==> config.mk <==
export PLATFORM = asap7
export DESIGN_NAME = idli_sqi_ctrl_m_flat
export DESIGN_NICKNAME = d
export VERILOG_FILES = /design/src/rtl/idli_sqi_ctrl_m.sv /design/src/rtl/idli_sqi_ctrl_m_if.sv /design/src/flat_wrapper.sv
export SDC_FILE = /design/constraint.sdc
export NUM_CORES = 1
export LEC_CHECK = 0
export BUFFER_PORTS_ARGS = -buffer_cell BUFx2_ASAP7_75t_R
export CAP_MARGIN = 40
export CELL_PAD_IN_SITES_DETAIL_PLACEMENT = 1
export CELL_PAD_IN_SITES_GLOBAL_PLACEMENT = 2
export CORE_MARGIN = 1.5
export CORE_UTILIZATION = 35
export CORNER = BC
export DETAILED_ROUTE_END_ITERATION = 7
export GPL_ROUTABILITY_DRIVEN = 0
export PLACE_DENSITY = 0.81
export SYNTH_ARGS = -nofsm -noshare
export SYNTH_HDL_FRONTEND = slang
export SYNTH_SLANG_ARGS = --single-unit
export TNS_END_PERCENT = 1
==> constraint.sdc <==
# times in ps, capacitances in fF
create_clock -name i_sqi_gck -period 300 [get_ports i_sqi_gck]
set_input_delay 45 -clock i_sqi_gck [delete_from_list [all_inputs] [get_ports i_sqi_gck]]
set_output_delay 45 -clock i_sqi_gck [all_outputs]
set_load 2 [all_outputs]
==> src/rtl/idli_sqi_ctrl_m.sv <==
// idli_sqi_ctrl_m: 16-bit read/write requests to SQI SRAM transactions (cmd, addr, dummy, data).
// Define IDLI_SQI_SEQ_EN to keep CS low after a transfer so address+2 requests skip straight to DATA.
package idli_pkg;
  localparam logic SQI_IO_MODE_OUT = 1'b0;
  localparam logic SQI_IO_MODE_IN  = 1'b1;
endpackage

module idli_sqi_ctrl_m
  import idli_pkg::*;
(
  input logic              i_sqi_gck,
  input logic              i_sqi_rst,
  idli_sqi_ctrl_m_if.slave bus
);
  localparam logic [2:0] ST_IDLE  = 3'd0;
  localparam logic [2:0] ST_CMD   = 3'd1;
  localparam logic [2:0] ST_ADDR  = 3'd2;
  localparam logic [2:0] ST_DUMMY = 3'd3;
  localparam logic [2:0] ST_DATA  = 3'd4;
  localparam logic [2:0] ST_END   = 3'd5;
  localparam logic [2:0] ST_HOLD  = 3'd6;
`ifdef IDLI_SQI_SEQ_EN
  localparam logic [2:0] ST_FIN = ST_HOLD;
`else
  localparam logic [2:0] ST_FIN = ST_END;
`endif

  logic [2:0]  state_q, state_d;
  logic        ph_q, ph_d;
  logic [1:0]  cnt_q, cnt_d;
  logic        wr_q, wr_d;
  logic [15:0] addr_q, addr_d;
  logic [15:0] wdata_q, wdata_d;
  logic [11:0] rdata_q, rdata_d;
  logic [15:0] rsp_rdata_q, rsp_rdata_d;
  logic        pend_q, pend_d;
  logic        rdy_q, rdy_d;
  logic        rsp_vld_q, rsp_vld_d;
  logic        sck_q, sck_d;
  logic        cs_q, cs_d;
  logic        io_q, io_d;
  logic [3:0]  sio_q, sio_d;
  logic        acc, last, active;

  assign acc  = bus.i_sqi_req_vld && rdy_q;
  assign last = (state_q == ST_ADDR || state_q == ST_DATA) ? cnt_q == 2'd3 : cnt_q == 2'd1;
`ifdef IDLI_SQI_SEQ_EN
  logic seq;
  assign seq = bus.i_sqi_req_wr == wr_q && bus.i_sqi_req_addr == addr_q + 16'd2;
`endif

  // ph_q=0 is phase A (sck low), ph_q=1 is phase B (sck high); slots advance at the end of B
  always_comb begin
    state_d     = state_q;
    ph_d        = ph_q;
    cnt_d       = cnt_q;
    wr_d        = wr_q;
    addr_d      = addr_q;
    wdata_d     = wdata_q;
    rdata_d     = rdata_q;
    rsp_rdata_d = rsp_rdata_q;
    rsp_vld_d   = 1'b0;
    pend_d      = pend_q;
    if (acc) begin
      wr_d    = bus.i_sqi_req_wr;
      addr_d  = bus.i_sqi_req_addr;
      wdata_d = bus.i_sqi_req_wdata;
      ph_d    = 1'b0;
      cnt_d   = 2'd0;
      state_d = ST_CMD;
`ifdef IDLI_SQI_SEQ_EN
      if (state_q == ST_HOLD) begin
        state_d = seq ? ST_DATA : ST_END;
        pend_d  = !seq;
      end
`endif
    end else if (state_q != ST_IDLE && state_q != ST_HOLD) begin
      ph_d = !ph_q;
      if (ph_q && state_q == ST_END) begin
        state_d = pend_q ? ST_CMD : ST_IDLE;
        pend_d  = 1'b0;
      end else if (ph_q) begin
        cnt_d = last ? 2'd0 : cnt_q + 2'd1;
        if (state_q == ST_DATA && !wr_q) rdata_d = {rdata_q[7:0], bus.i_sqi_mem_sio};
        if (last) state_d = state_q == ST_CMD   ? ST_ADDR :
                            state_q == ST_ADDR  ? (wr_q ? ST_DATA : ST_DUMMY) :
                            state_q == ST_DUMMY ? ST_DATA : ST_FIN;
        if (last && state_q == ST_DATA) begin
          rsp_vld_d = 1'b1;
          if (!wr_q) rsp_rdata_d = {rdata_q, bus.i_sqi_mem_sio};
        end
      end
    end
  end

  // pins are registered from the next state so they change cleanly on the clock edge
  always_comb begin
    active = state_d == ST_CMD || state_d == ST_ADDR || state_d == ST_DUMMY || state_d == ST_DATA;
    rdy_d  = state_d == ST_IDLE || state_d == ST_HOLD;
    cs_d   = !(active || state_d == ST_HOLD);
    sck_d  = active && ph_d;
    io_d   = (state_d == ST_DUMMY || (state_d == ST_DATA && !wr_d)) ? SQI_IO_MODE_IN : SQI_IO_MODE_OUT;
    sio_d  = state_d == ST_CMD             ? (cnt_d == 2'd0 ? 4'h0 : (wr_d ? 4'h2 : 4'h3)) :
             state_d == ST_ADDR            ? addr_d[{~cnt_d, 2'b00} +: 4] :
             (state_d == ST_DATA && wr_d)  ? wdata_d[{~cnt_d, 2'b00} +: 4] : 4'h0;
  end

  always_ff @(posedge i_sqi_gck) begin
    if (i_sqi_rst) begin
      state_q     <= ST_IDLE;
      ph_q        <= 1'b0;
      cnt_q       <= 2'd0;
      wr_q        <= 1'b0;
      addr_q      <= 16'h0;
      wdata_q     <= 16'h0;
      rdata_q     <= 12'h0;
      rsp_rdata_q <= 16'h0;
      pend_q      <= 1'b0;
      rdy_q       <= 1'b0;
      rsp_vld_q   <= 1'b0;
      sck_q       <= 1'b0;
      cs_q        <= 1'b1;
      io_q        <= SQI_IO_MODE_OUT;
      sio_q       <= 4'h0;
    end else begin
      state_q     <= state_d;
      ph_q        <= ph_d;
      cnt_q       <= cnt_d;
      wr_q        <= wr_d;
      addr_q      <= addr_d;
      wdata_q     <= wdata_d;
      rdata_q     <= rdata_d;
      rsp_rdata_q <= rsp_rdata_d;
      pend_q      <= pend_d;
      rdy_q       <= rdy_d;
      rsp_vld_q   <= rsp_vld_d;
      sck_q       <= sck_d;
      cs_q        <= cs_d;
      io_q        <= io_d;
      sio_q       <= sio_d;
    end
  end

  assign bus.o_sqi_req_rdy     = rdy_q;
  assign bus.o_sqi_rsp_vld     = rsp_vld_q;
  assign bus.o_sqi_rsp_rdata   = rsp_rdata_q;
  assign bus.o_sqi_mem_sck     = sck_q;
  assign bus.o_sqi_mem_cs      = cs_q;
  assign bus.o_sqi_mem_io_mode = io_q;
  assign bus.o_sqi_mem_sio     = sio_q;
endmodule

==> src/rtl/idli_sqi_ctrl_m_if.sv <==
// idli_sqi_ctrl_m_if: core request/response handshake plus external SQI SRAM pins.
interface idli_sqi_ctrl_m_if;
  logic        i_sqi_req_vld;
  logic        o_sqi_req_rdy;
  logic        i_sqi_req_wr;
  logic [15:0] i_sqi_req_addr;
  logic [15:0] i_sqi_req_wdata;
  logic        o_sqi_rsp_vld;
  logic [15:0] o_sqi_rsp_rdata;
  logic        o_sqi_mem_sck;
  logic        o_sqi_mem_cs;
  logic        o_sqi_mem_io_mode;
  logic [3:0]  o_sqi_mem_sio;
  logic [3:0]  i_sqi_mem_sio;
  modport slave (
    input  i_sqi_req_vld, i_sqi_req_wr, i_sqi_req_addr, i_sqi_req_wdata, i_sqi_mem_sio,
    output o_sqi_req_rdy, o_sqi_rsp_vld, o_sqi_rsp_rdata,
    output o_sqi_mem_sck, o_sqi_mem_cs, o_sqi_mem_io_mode, o_sqi_mem_sio
  );
  modport master (
    output i_sqi_req_vld, i_sqi_req_wr, i_sqi_req_addr, i_sqi_req_wdata, i_sqi_mem_sio,
    input  o_sqi_req_rdy, o_sqi_rsp_vld, o_sqi_rsp_rdata,
    input  o_sqi_mem_sck, o_sqi_mem_cs, o_sqi_mem_io_mode, o_sqi_mem_sio
  );
endinterface

==> src/flat_wrapper.sv <==
// flat-port wrapper written by rule: the top's interface ports become plain ports
module idli_sqi_ctrl_m_flat import idli_pkg::*;
  (i_sqi_gck, i_sqi_rst, bus_i_sqi_req_vld, bus_i_sqi_req_wr, bus_i_sqi_req_addr, bus_i_sqi_req_wdata, bus_i_sqi_mem_sio, bus_o_sqi_req_rdy, bus_o_sqi_rsp_vld, bus_o_sqi_rsp_rdata, bus_o_sqi_mem_sck, bus_o_sqi_mem_cs, bus_o_sqi_mem_io_mode, bus_o_sqi_mem_sio);
  idli_sqi_ctrl_m_if bus_i ();
  input logic i_sqi_gck;
  input logic i_sqi_rst;
  input wire logic [$bits(bus_i.i_sqi_req_vld)-1:0] bus_i_sqi_req_vld;
  input wire logic [$bits(bus_i.i_sqi_req_wr)-1:0] bus_i_sqi_req_wr;
  input wire logic [$bits(bus_i.i_sqi_req_addr)-1:0] bus_i_sqi_req_addr;
  input wire logic [$bits(bus_i.i_sqi_req_wdata)-1:0] bus_i_sqi_req_wdata;
  input wire logic [$bits(bus_i.i_sqi_mem_sio)-1:0] bus_i_sqi_mem_sio;
  output wire logic [$bits(bus_i.o_sqi_req_rdy)-1:0] bus_o_sqi_req_rdy;
  output wire logic [$bits(bus_i.o_sqi_rsp_vld)-1:0] bus_o_sqi_rsp_vld;
  output wire logic [$bits(bus_i.o_sqi_rsp_rdata)-1:0] bus_o_sqi_rsp_rdata;
  output wire logic [$bits(bus_i.o_sqi_mem_sck)-1:0] bus_o_sqi_mem_sck;
  output wire logic [$bits(bus_i.o_sqi_mem_cs)-1:0] bus_o_sqi_mem_cs;
  output wire logic [$bits(bus_i.o_sqi_mem_io_mode)-1:0] bus_o_sqi_mem_io_mode;
  output wire logic [$bits(bus_i.o_sqi_mem_sio)-1:0] bus_o_sqi_mem_sio;
  assign bus_i.i_sqi_req_vld = bus_i_sqi_req_vld;
  assign bus_i.i_sqi_req_wr = bus_i_sqi_req_wr;
  assign bus_i.i_sqi_req_addr = bus_i_sqi_req_addr;
  assign bus_i.i_sqi_req_wdata = bus_i_sqi_req_wdata;
  assign bus_i.i_sqi_mem_sio = bus_i_sqi_mem_sio;
  assign bus_o_sqi_req_rdy = bus_i.o_sqi_req_rdy;
  assign bus_o_sqi_rsp_vld = bus_i.o_sqi_rsp_vld;
  assign bus_o_sqi_rsp_rdata = bus_i.o_sqi_rsp_rdata;
  assign bus_o_sqi_mem_sck = bus_i.o_sqi_mem_sck;
  assign bus_o_sqi_mem_cs = bus_i.o_sqi_mem_cs;
  assign bus_o_sqi_mem_io_mode = bus_i.o_sqi_mem_io_mode;
  assign bus_o_sqi_mem_sio = bus_i.o_sqi_mem_sio;
  idli_sqi_ctrl_m u_core (.i_sqi_gck(i_sqi_gck), .i_sqi_rst(i_sqi_rst), .bus(bus_i));
endmodule
==> reports/metrics.cfg, run 1 <==
[status]
status = finished clean

[sta]
finalCriticalPeriod_ps = 271
fin_crit_sh_pct = 90.2
final_hold_viol_count = 0
hold-worst-slack_ps = 9.79
grt_setup_unrepaired = false
clock_skew_ps = 3.33
fin_ws_ps = 29.4
max_freq_mhz = 3700
finalSetupViolations = 0
tightestPinTransition_ps = 110
max-slew-margin-rel_pct = 65.6
report.final.slew_viol_count = 0
final.setup.tns_ps = 0

[synth]
synth.avg_cell_area_um2 = 0.129
synth-seq-cells = 76
yosysWarnings = 1
syn_nets = 456
netlist.area_leader.share_pct = 41.3
synth_cell_types = 35
syn-cell-area_um2 = 53.6
syn_inst = 416
yosysTopAreaCell = DFFHQNx1
yosysSeqAreaShare_pct = 41.3
synth_area_leaders = DFFHQNx1 (41%), OA211x2 (12%), NAND2x1 (9.3%)

[placed_design]
dpl.cell_count = 552
place_ws_ps = 27.3
dpl.hpwl_um = 834
portBuffers = 64

[power_and_ir_drop]
p_comb_share_pct = 10.0
ir_worst_vdd_uv = 3310
power.share.switching_pct = 24.9
power.internal_mw = 0.654
p_leak_nw = 40.4
p_seq_share_pct = 46.2
p_clk_share_pct = 43.8
switching_power_mw = 0.217
p_per_area_nw_per_um2 = 13900

[clock_tree]
cts_resized = 0
clock_path_buffers = 2
cts_buffers = 9
post_cts.repair.setup_buffers = 0
clk_latency_ps = 49
clock_sinks = 76
path_clk_slew_ps = 21
cts-root-buf = BUFx4
cts_tree = built
cts_max_level = 3
cts_hold_buf = 0

[final_layout]
finalNonFillerCells = 568
drive_above_1_share_pct = 40.0
final_cell_mix = DFFHQNx1 (76), BUFx2 (64), NAND2x1 (56)
final_common_cell = DFFHQNx1
postLayoutCoreUtil_pct = 41.7
diodes = 0
final_nets = 513
synthToLayoutAreaGrowth_pct = 16.9

[global_routing]
grt_max_degree = 38
grtUsageTotal_pct = 6.07
overflow = 0
grt_pass1_wl_um = 1810
grt_pass1_vias = 3743

[routing]
drt_first_pass_iters = 4
drc = 0
vias_per_cell = 6.57
wirelength_um = 1130
antenna_left = 0
vias = 3730
drt_first_iter_violations = 72
wl_per_cell_um = 1.98

[floorplan]
start_util_pct = 35.7
die_y_um = 15.4
fp.dieArea_um2 = 236
die_x_um = 15.4
core-area_um2 = 150
io_pins = 65
rows = 45

[setup_path]
worstPathArrival_ps = 313
start_kind = register
crit_path_max_fanout = 17
r2r_setup_slack_ps = 29
endpoint_kind = register
worst_ep_required_time_ps = 342
critPathKind = reg -> reg

[min_path]
hold_class = in -> reg

[flow_run]
cap_violations = 0

## registers in the layout, summed over array words and instances (netlist names)
name and cells:
u_core.addr_q 16, u_core.bus.o_sqi_rsp_rdata 16, u_core.wdata_q 16, u_core.rdata_q 12, u_core.bus.o_sqi_mem_sio 4, u_core.state_q 3
u_core.cnt_q 2, u_core.bus.o_sqi_mem_cs 1, u_core.bus.o_sqi_mem_io_mode 1, u_core.bus.o_sqi_mem_sck 1, u_core.bus.o_sqi_req_rdy 1, u_core.bus.o_sqi_rsp_vld 1
u_core.ph_q 1, u_core.wr_q 1
## kinds of logic (layout without fill, tap and decap cells)
| kind of cell | after synthesis | in the layout | share of synthesized area [%] |
|---|---|---|---|
| flip-flops | 76 | 76 | 41.3 |
| AND/OR/NAND/NOR | 133 | 133 | 22.1 |
| buffers and inverters | 79 | 141 | 8.35 |
| AO/OA/AOI/OAI | 125 | 125 | 27.3 |
| XOR/XNOR | 3 | 3 | 0.952 |
## cells in the mapped netlist, drive strengths merged
cell    instances
AOI211          1
AND4            1
OR3            14
OAI21           3
OR4             1
OA21           13
AND3            9
AO32            1
XNOR2           2
AO22            1
OA211          53
XOR2            1
AND2           15
OA33            1
AND5            2
AO21           24
OA31            3
AO31            1
BUF            29
NOR2           27
DFFHQN         76
AO211           1
OR2             7
AOI21          13
INV            50
AO221          10
NAND2          57
## stage by stage
stage / total power [mW] / area (um^2)
after floorplan: 0.484 / 53.6
after global placement: 0.505 / 59.8
after detailed placement: 0.506 / 59.8
after CTS: 0.876 / 62.7
after global routing: 0.893 / 62.7
final: 0.872 / 62.7
## cell type report
class	count	area, um^2
clock buffers	12	2.23
clock inverters	4	0.685
fillers	949	87.5
inverters	50	2.22
multi-input cells	261	27.0
flip-flops and latches	76	22.2
well taps	90	2.62
repair buffers	75	5.74
## path summary, 6_finish.rpt
kind                                              start                          end  cells after the start
worst min-delay path            bus_i_sqi_req_wdata[11]           u_core.wdata_q[11]                      3
worst min register to register       u_core.wdata_q[11]           u_core.wdata_q[11]                      2
worst max-delay path                  u_core.state_q[1]  u_core.bus.o_sqi_mem_sio[0]                      7
worst max register to register        u_core.state_q[1]  u_core.bus.o_sqi_mem_sio[0]                      7
## power groups by stage
stage          clock network (mW)  registers, mW  logic, mW
6_report                    0.382          0.402     0.0872
5_1_grt                     0.397          0.403     0.0922
4_1_cts                     0.386          0.403     0.0882
3_5_place_dp                    0          0.418     0.0878
3_3_place_gp                    0          0.418     0.0869
2_1_floorplan                   0          0.416     0.0677
## metal layers
metal / share of wire, % / GRT usage, % / wire (um)
M7: 0 / 0 / 0
M6: 0 / 0 / 0
M5: 4.6 / 2.38 / 52
M4: 5.9 / 1.97 / 66
M3: 49 / 11.8 / 548
M2: 41 / 13.4 / 458
## critical path: stages (launching register included)
cell	delay (ps)
DFFHQNx1	70
XNOR2x1	28
AND2x2	22
OA33x2	39
NAND2x1	34
AO221x1	31
AOI21x1	10
OA31x2	23
Power figures use the tool's default switching activity.
==> inputs of run 2 (changes only) <==
CORE_MARGIN = 1   (was 1.5)
CTS_BUF_LIST = BUFx2_ASAP7_75t_R   (was default)
==> run 2 against run 1 <==
- setup slack worse by 15 ps
- critical path depth unchanged
- maximum frequency down 5.2%
- clock power down 47%
- sequential cell count unchanged
- first-iteration DRC count up 74%
- critical endpoint unchanged
==> reports/metrics.cfg, run 2 (synthesized netlist as in run 1, its figures left out) <==
[status]
status = finished clean

[clock_tree]
cts_resized = 0
clk_latency_ps = 50
cts_hold_buf = 0
cts-root-buf = BUFx2
clock_sinks = 76
clock_path_buffers = 2
post_cts.repair.setup_buffers = 0
path_clk_slew_ps = 30
cts_tree = built
cts_max_level = 3
cts_buffers = 9

[routing]
vias = 3727
drc = 0
route.m3.wl_um = 522
wirelength_um = 1080
drt_first_pass_iters = 3
antenna_left = 0
wl_per_cell_um = 1.90
dr_wl_m4_um = 68
drt_first_iter_violations = 125
wl_m2_um = 449
vias_per_cell = 6.56

[global_routing]
grt_pass1_wl_um = 1760
overflow = 0
grtUsageTotal_pct = 6.59
grt_max_degree = 31
grt_pass1_vias = 3746

[sta]
final_hold_viol_count = 0
report.final.slew_viol_count = 0
max-slew-margin-rel_pct = 74.3
max_freq_mhz = 3500
finalSetupViolations = 0
fin_crit_sh_pct = 95.1
clock_skew_ps = 4.08
finalCriticalPeriod_ps = 285
final.setup.tns_ps = 0
grt_setup_unrepaired = false
tightestPinTransition_ps = 82.3

[floorplan]
core-area_um2 = 150
rows = 45
start_util_pct = 35.8
fp.dieArea_um2 = 207
die_x_um = 14.4
die_y_um = 14.4
io_pins = 65

[setup_path]
reg2reg_from = u_core.state_q[1]
r2r_setup_slack_ps = 15
critPathKind = reg -> reg
path_cells = XNOR2x1 > AND2x2 > OA33x2 > NAND2x1 > AO221x1 > AOI21x1 > OA31x2
crit_path_top_delay_cell = DFFHQNx1
slowest_delay_ps = 71
rr_endpoint = u_core.bus.o_sqi_mem_sio[0]
start_kind = register
endpoint_kind = register
worstPathArrival_ps = 326
worst_ep_required_time_ps = 341
critical_path.endpoint = u_core.bus.o_sqi_mem_sio[0]
reg2reg_depth = 7
crit_path_max_fanout = 24
worstSetupStartpoint = u_core.state_q[1]

[power_and_ir_drop]
p_leak_nw = 38.9
ir_worst_vdd_uv = 2480
p_per_area_nw_per_um2 = 11300
p_total_mw = 0.690

[final_layout]
fillers = 957
final_cell_mix = DFFHQNx1 (76), BUFx2 (74), NAND2x1 (56)
synthToLayoutAreaGrowth_pct = 13.9
final_common_cell = DFFHQNx1
final_nets = 513
diodes = 0
drive_above_1_share_pct = 40.0

[flow_run]
cap_violations = 0

[min_path]
hold_class = in -> reg

[placed_design]
portBuffers = 64
dpl.hpwl_um = 788

run 2: changes by cell type in the layout (fill, tap and decap cells not counted):
cell | before | now
INVx2 | 2 | 5
BUFx2 | 64 | 74
INVx5 | 1 | 3
BUFx3 | 9 | 8
BUFx6f | 2 | 3
INVx6 | 2 | 0
CKINVDCx6p67 | 1 | 0
BUFx4 | 9 | 0
BUFx24 | 3 | 0
run 2: layout make-up:
type	instances	area, um^2	share of cell area (%)
Sequential cell	76	22.2	36.3
Clock inverter	6	0.481	0.788
Tap cell	90	2.62	4.30
Clock buffer	10	0.729	1.19
Multi-Input combinational cell	261	27.0	44.3
Inverter	50	2.22	3.63
Timing Repair Buffer	75	5.80	9.50
run 2: metal layers:
metal,share of wire [%],vias to the layer above,global-route usage (%)
M1,-,1525,-
M2,42,2020,13.9
M3,48,140,13.1
M4,6.3,42,3.11
M5,3.6,0,2.09
M6,0,0,0
M7,0,-,0
run 2: worst min-delay path by stage:
stage / cells past startpoint / start / slack (ps) / endpoint
2_1_floorplan: 2 / u_core.addr_q[14] / 43 / u_core.addr_q[14]
3_3_place_gp: 2 / u_core.wdata_q[11] / 44 / u_core.wdata_q[11]
3_5_place_dp: 2 / u_core.wdata_q[11] / 44 / u_core.wdata_q[11]
4_1_cts: 3 / bus_i_sqi_req_wdata[11] / 7 / u_core.wdata_q[11]
5_1_grt: 3 / bus_i_sqi_req_wdata[10] / 5 / u_core.wdata_q[10]
6_report: 3 / bus_i_sqi_req_wdata[3] / 9 / u_core.wdata_q[3]
run 2: per-stage QoR:
step	utilization (%)	cell area (um^2)	hold WS, ps	setup slack, ps	std cells
5_1_grt	40.8	61.1	5.01	4.31	568
3_5_place_dp	40.0	59.9	44.3	15.4	552
2_1_floorplan	-	53.6	42.6	64.3	416
6_report	40.8	61.1	8.85	14.6	568
3_3_place_gp	40.0	59.9	44.4	23.8	552
4_1_cts	40.8	61.1	7.48	15.5	568
run 2: report_power, final:
part	leakage, nW	internal [mW]	switching, mW	total, mW
Sequential	12.4	0.395	0.00694	0.402
Combinational	25.8	0.0420	0.0452	0.0873
Clock	0.777	0.0566	0.144	0.201
run 2: worst max-delay path: cells and delay by family (launching register included):
kind	cells	cell delay (ps)
AND/OR/NAND/NOR	2	59
flip-flops	1	71
XOR/XNOR	1	28
AO/OA/AOI/OAI	4	110
==> inputs of run 3 (changes only) <==
CTS_BUF_LIST = default   (was BUFx2_ASAP7_75t_R)
==> run 3 against run 2 <==
- sequential share of layout area down 0.46 points
- cell area up 1.3%
- largest power group unchanged
- global-route usage down 0.067 points
- clock skew down 1.3 ps
- first-iteration DRC count up 22%
- worst hold slack better by 2.6 ps
- highest routed layer unchanged
- die area unchanged
- combinational power about the same
- critical endpoint unchanged
==> reports/metrics.cfg, run 3 (synthesized netlist as in run 1, its figures left out) <==
[final_layout]
final_cell_mix = DFFHQNx1 (76), BUFx2 (65), NAND2x1 (56)
final_nets = 513
final_common_cell = DFFHQNx1
drive_above_1_share_pct = 40.0
fillers = 959
synthToLayoutAreaGrowth_pct = 15.3
diodes = 0

[routing]
antenna_left = 0
wirelength_um = 1080
drt_first_pass_iters = 4
vias_per_cell = 6.61
drt_first_iter_violations = 153
vias = 3752
wl_per_cell_um = 1.89
drc = 0

[global_routing]
grt_max_degree = 31
grt_pass1_wl_um = 1750
grtUsageTotal_pct = 6.52
overflow = 0
grt_pass1_vias = 3738

[setup_path]
crit_path_max_fanout = 24
worstPathArrival_ps = 324
worst_ep_required_time_ps = 341
endpoint_kind = register
critPathKind = reg -> reg
start_kind = register

[placed_design]
portBuffers = 64
dpl.hpwl_um = 788
place_ws_ps = 15.4

[floorplan]
rows = 45
io_pins = 65
start_util_pct = 35.8
die_y_um = 14.4
fp.dieArea_um2 = 207
die_x_um = 14.4
core-area_um2 = 150

[clock_tree]
cts_resized = 0
clock_path_buffers = 2
cts_hold_buf = 0
cts_buffers = 9
cts_tree = built
post_cts.repair.setup_buffers = 0
path_clk_slew_ps = 19
cts_max_level = 3
clk_latency_ps = 48
cts-root-buf = BUFx4
clock_sinks = 76

[power_and_ir_drop]
p_per_area_nw_per_um2 = 12700
p_leak_nw = 39.8
p_total_mw = 0.785
ir_worst_vdd_uv = 3220

[sta]
max_freq_mhz = 3530
fin_crit_sh_pct = 94.5
tightestPinTransition_ps = 81.1
clock_skew_ps = 2.82
hold-worst-slack_ps = 11.5
final.setup.tns_ps = 0
report.final.slew_viol_count = 0
max-slew-margin-rel_pct = 74.6
finalCriticalPeriod_ps = 283
finalSetupViolations = 0
fin_ws_ps = 16.5
final_hold_viol_count = 0
grt_setup_unrepaired = false

[status]
status = finished clean

[flow_run]
cap_violations = 0

[min_path]
hold_class = in -> reg

run 3: cell types whose count changed in the layout (fill, tap and decap cells not counted):
| cell | previous run | this run |
|---|---|---|
| BUFx2 | 74 | 65 |
| BUFx4 | 0 | 9 |
| INVx2 | 5 | 2 |
| BUFx12 | 0 | 3 |
run 3: layout make-up:
class / count / area (um^2) / share of cell area, %
clock buffers: 13 / 1.69 / 2.73
clock inverters: 3 / 0.306 / 0.495
inverters: 50 / 2.22 / 3.58
multi-input cells: 261 / 27.0 / 43.7
flip-flops and latches: 76 / 22.2 / 35.8
well taps: 90 / 2.62 / 4.24
repair buffers: 75 / 5.80 / 9.38
run 3: through the flow:
stage	instances	util, %	cell area (um^2)
2_1_floorplan	416	-	53.6
3_5_place_dp	552	40.0	59.9
4_1_cts	568	41.3	61.8
3_3_place_gp	552	40.0	59.9
5_1_grt	568	41.3	61.8
6_report	568	41.3	61.8
run 3: path summary, 6_finish.rpt:
check	startpoint	to	slack (ps)	depth (start not counted)
setup / recovery	u_core.state_q[1]	u_core.bus.o_sqi_mem_sio[0]	17	7
hold / removal	bus_i_sqi_req_wdata[3]	u_core.wdata_q[3]	11	3
setup reg to reg	u_core.state_q[1]	u_core.bus.o_sqi_mem_sio[0]	17	7
hold reg to reg	u_core.wdata_q[11]	u_core.wdata_q[11]	45	2
run 3: where the power goes:
group | switching, mW | leakage, nW | internal, mW
clock | 0.144 | 1.66 | 0.151
combinational | 0.0451 | 25.8 | 0.0420
sequential | 0.00695 | 12.4 | 0.396
run 3: worst max-delay path, cell delays in order (launching register included):
cell and delay [ps]:
DFFHQNx1 70, XNOR2x1 28, AND2x2 22, OA33x2 45, NAND2x1 37, AO221x1 32
AOI21x1 10, OA31x2 23
run 3: per-layer routing:
metal | GRT usage (%) | vias up | routed length [um]
M5 | 2.45 | 0 | 42
M6 | 0 | 0 | 0
M1 | - | 1525 | -
M2 | 13.9 | 2043 | 449
M4 | 2.56 | 40 | 64
M7 | 0 | - | 0
M3 | 13.0 | 144 | 519
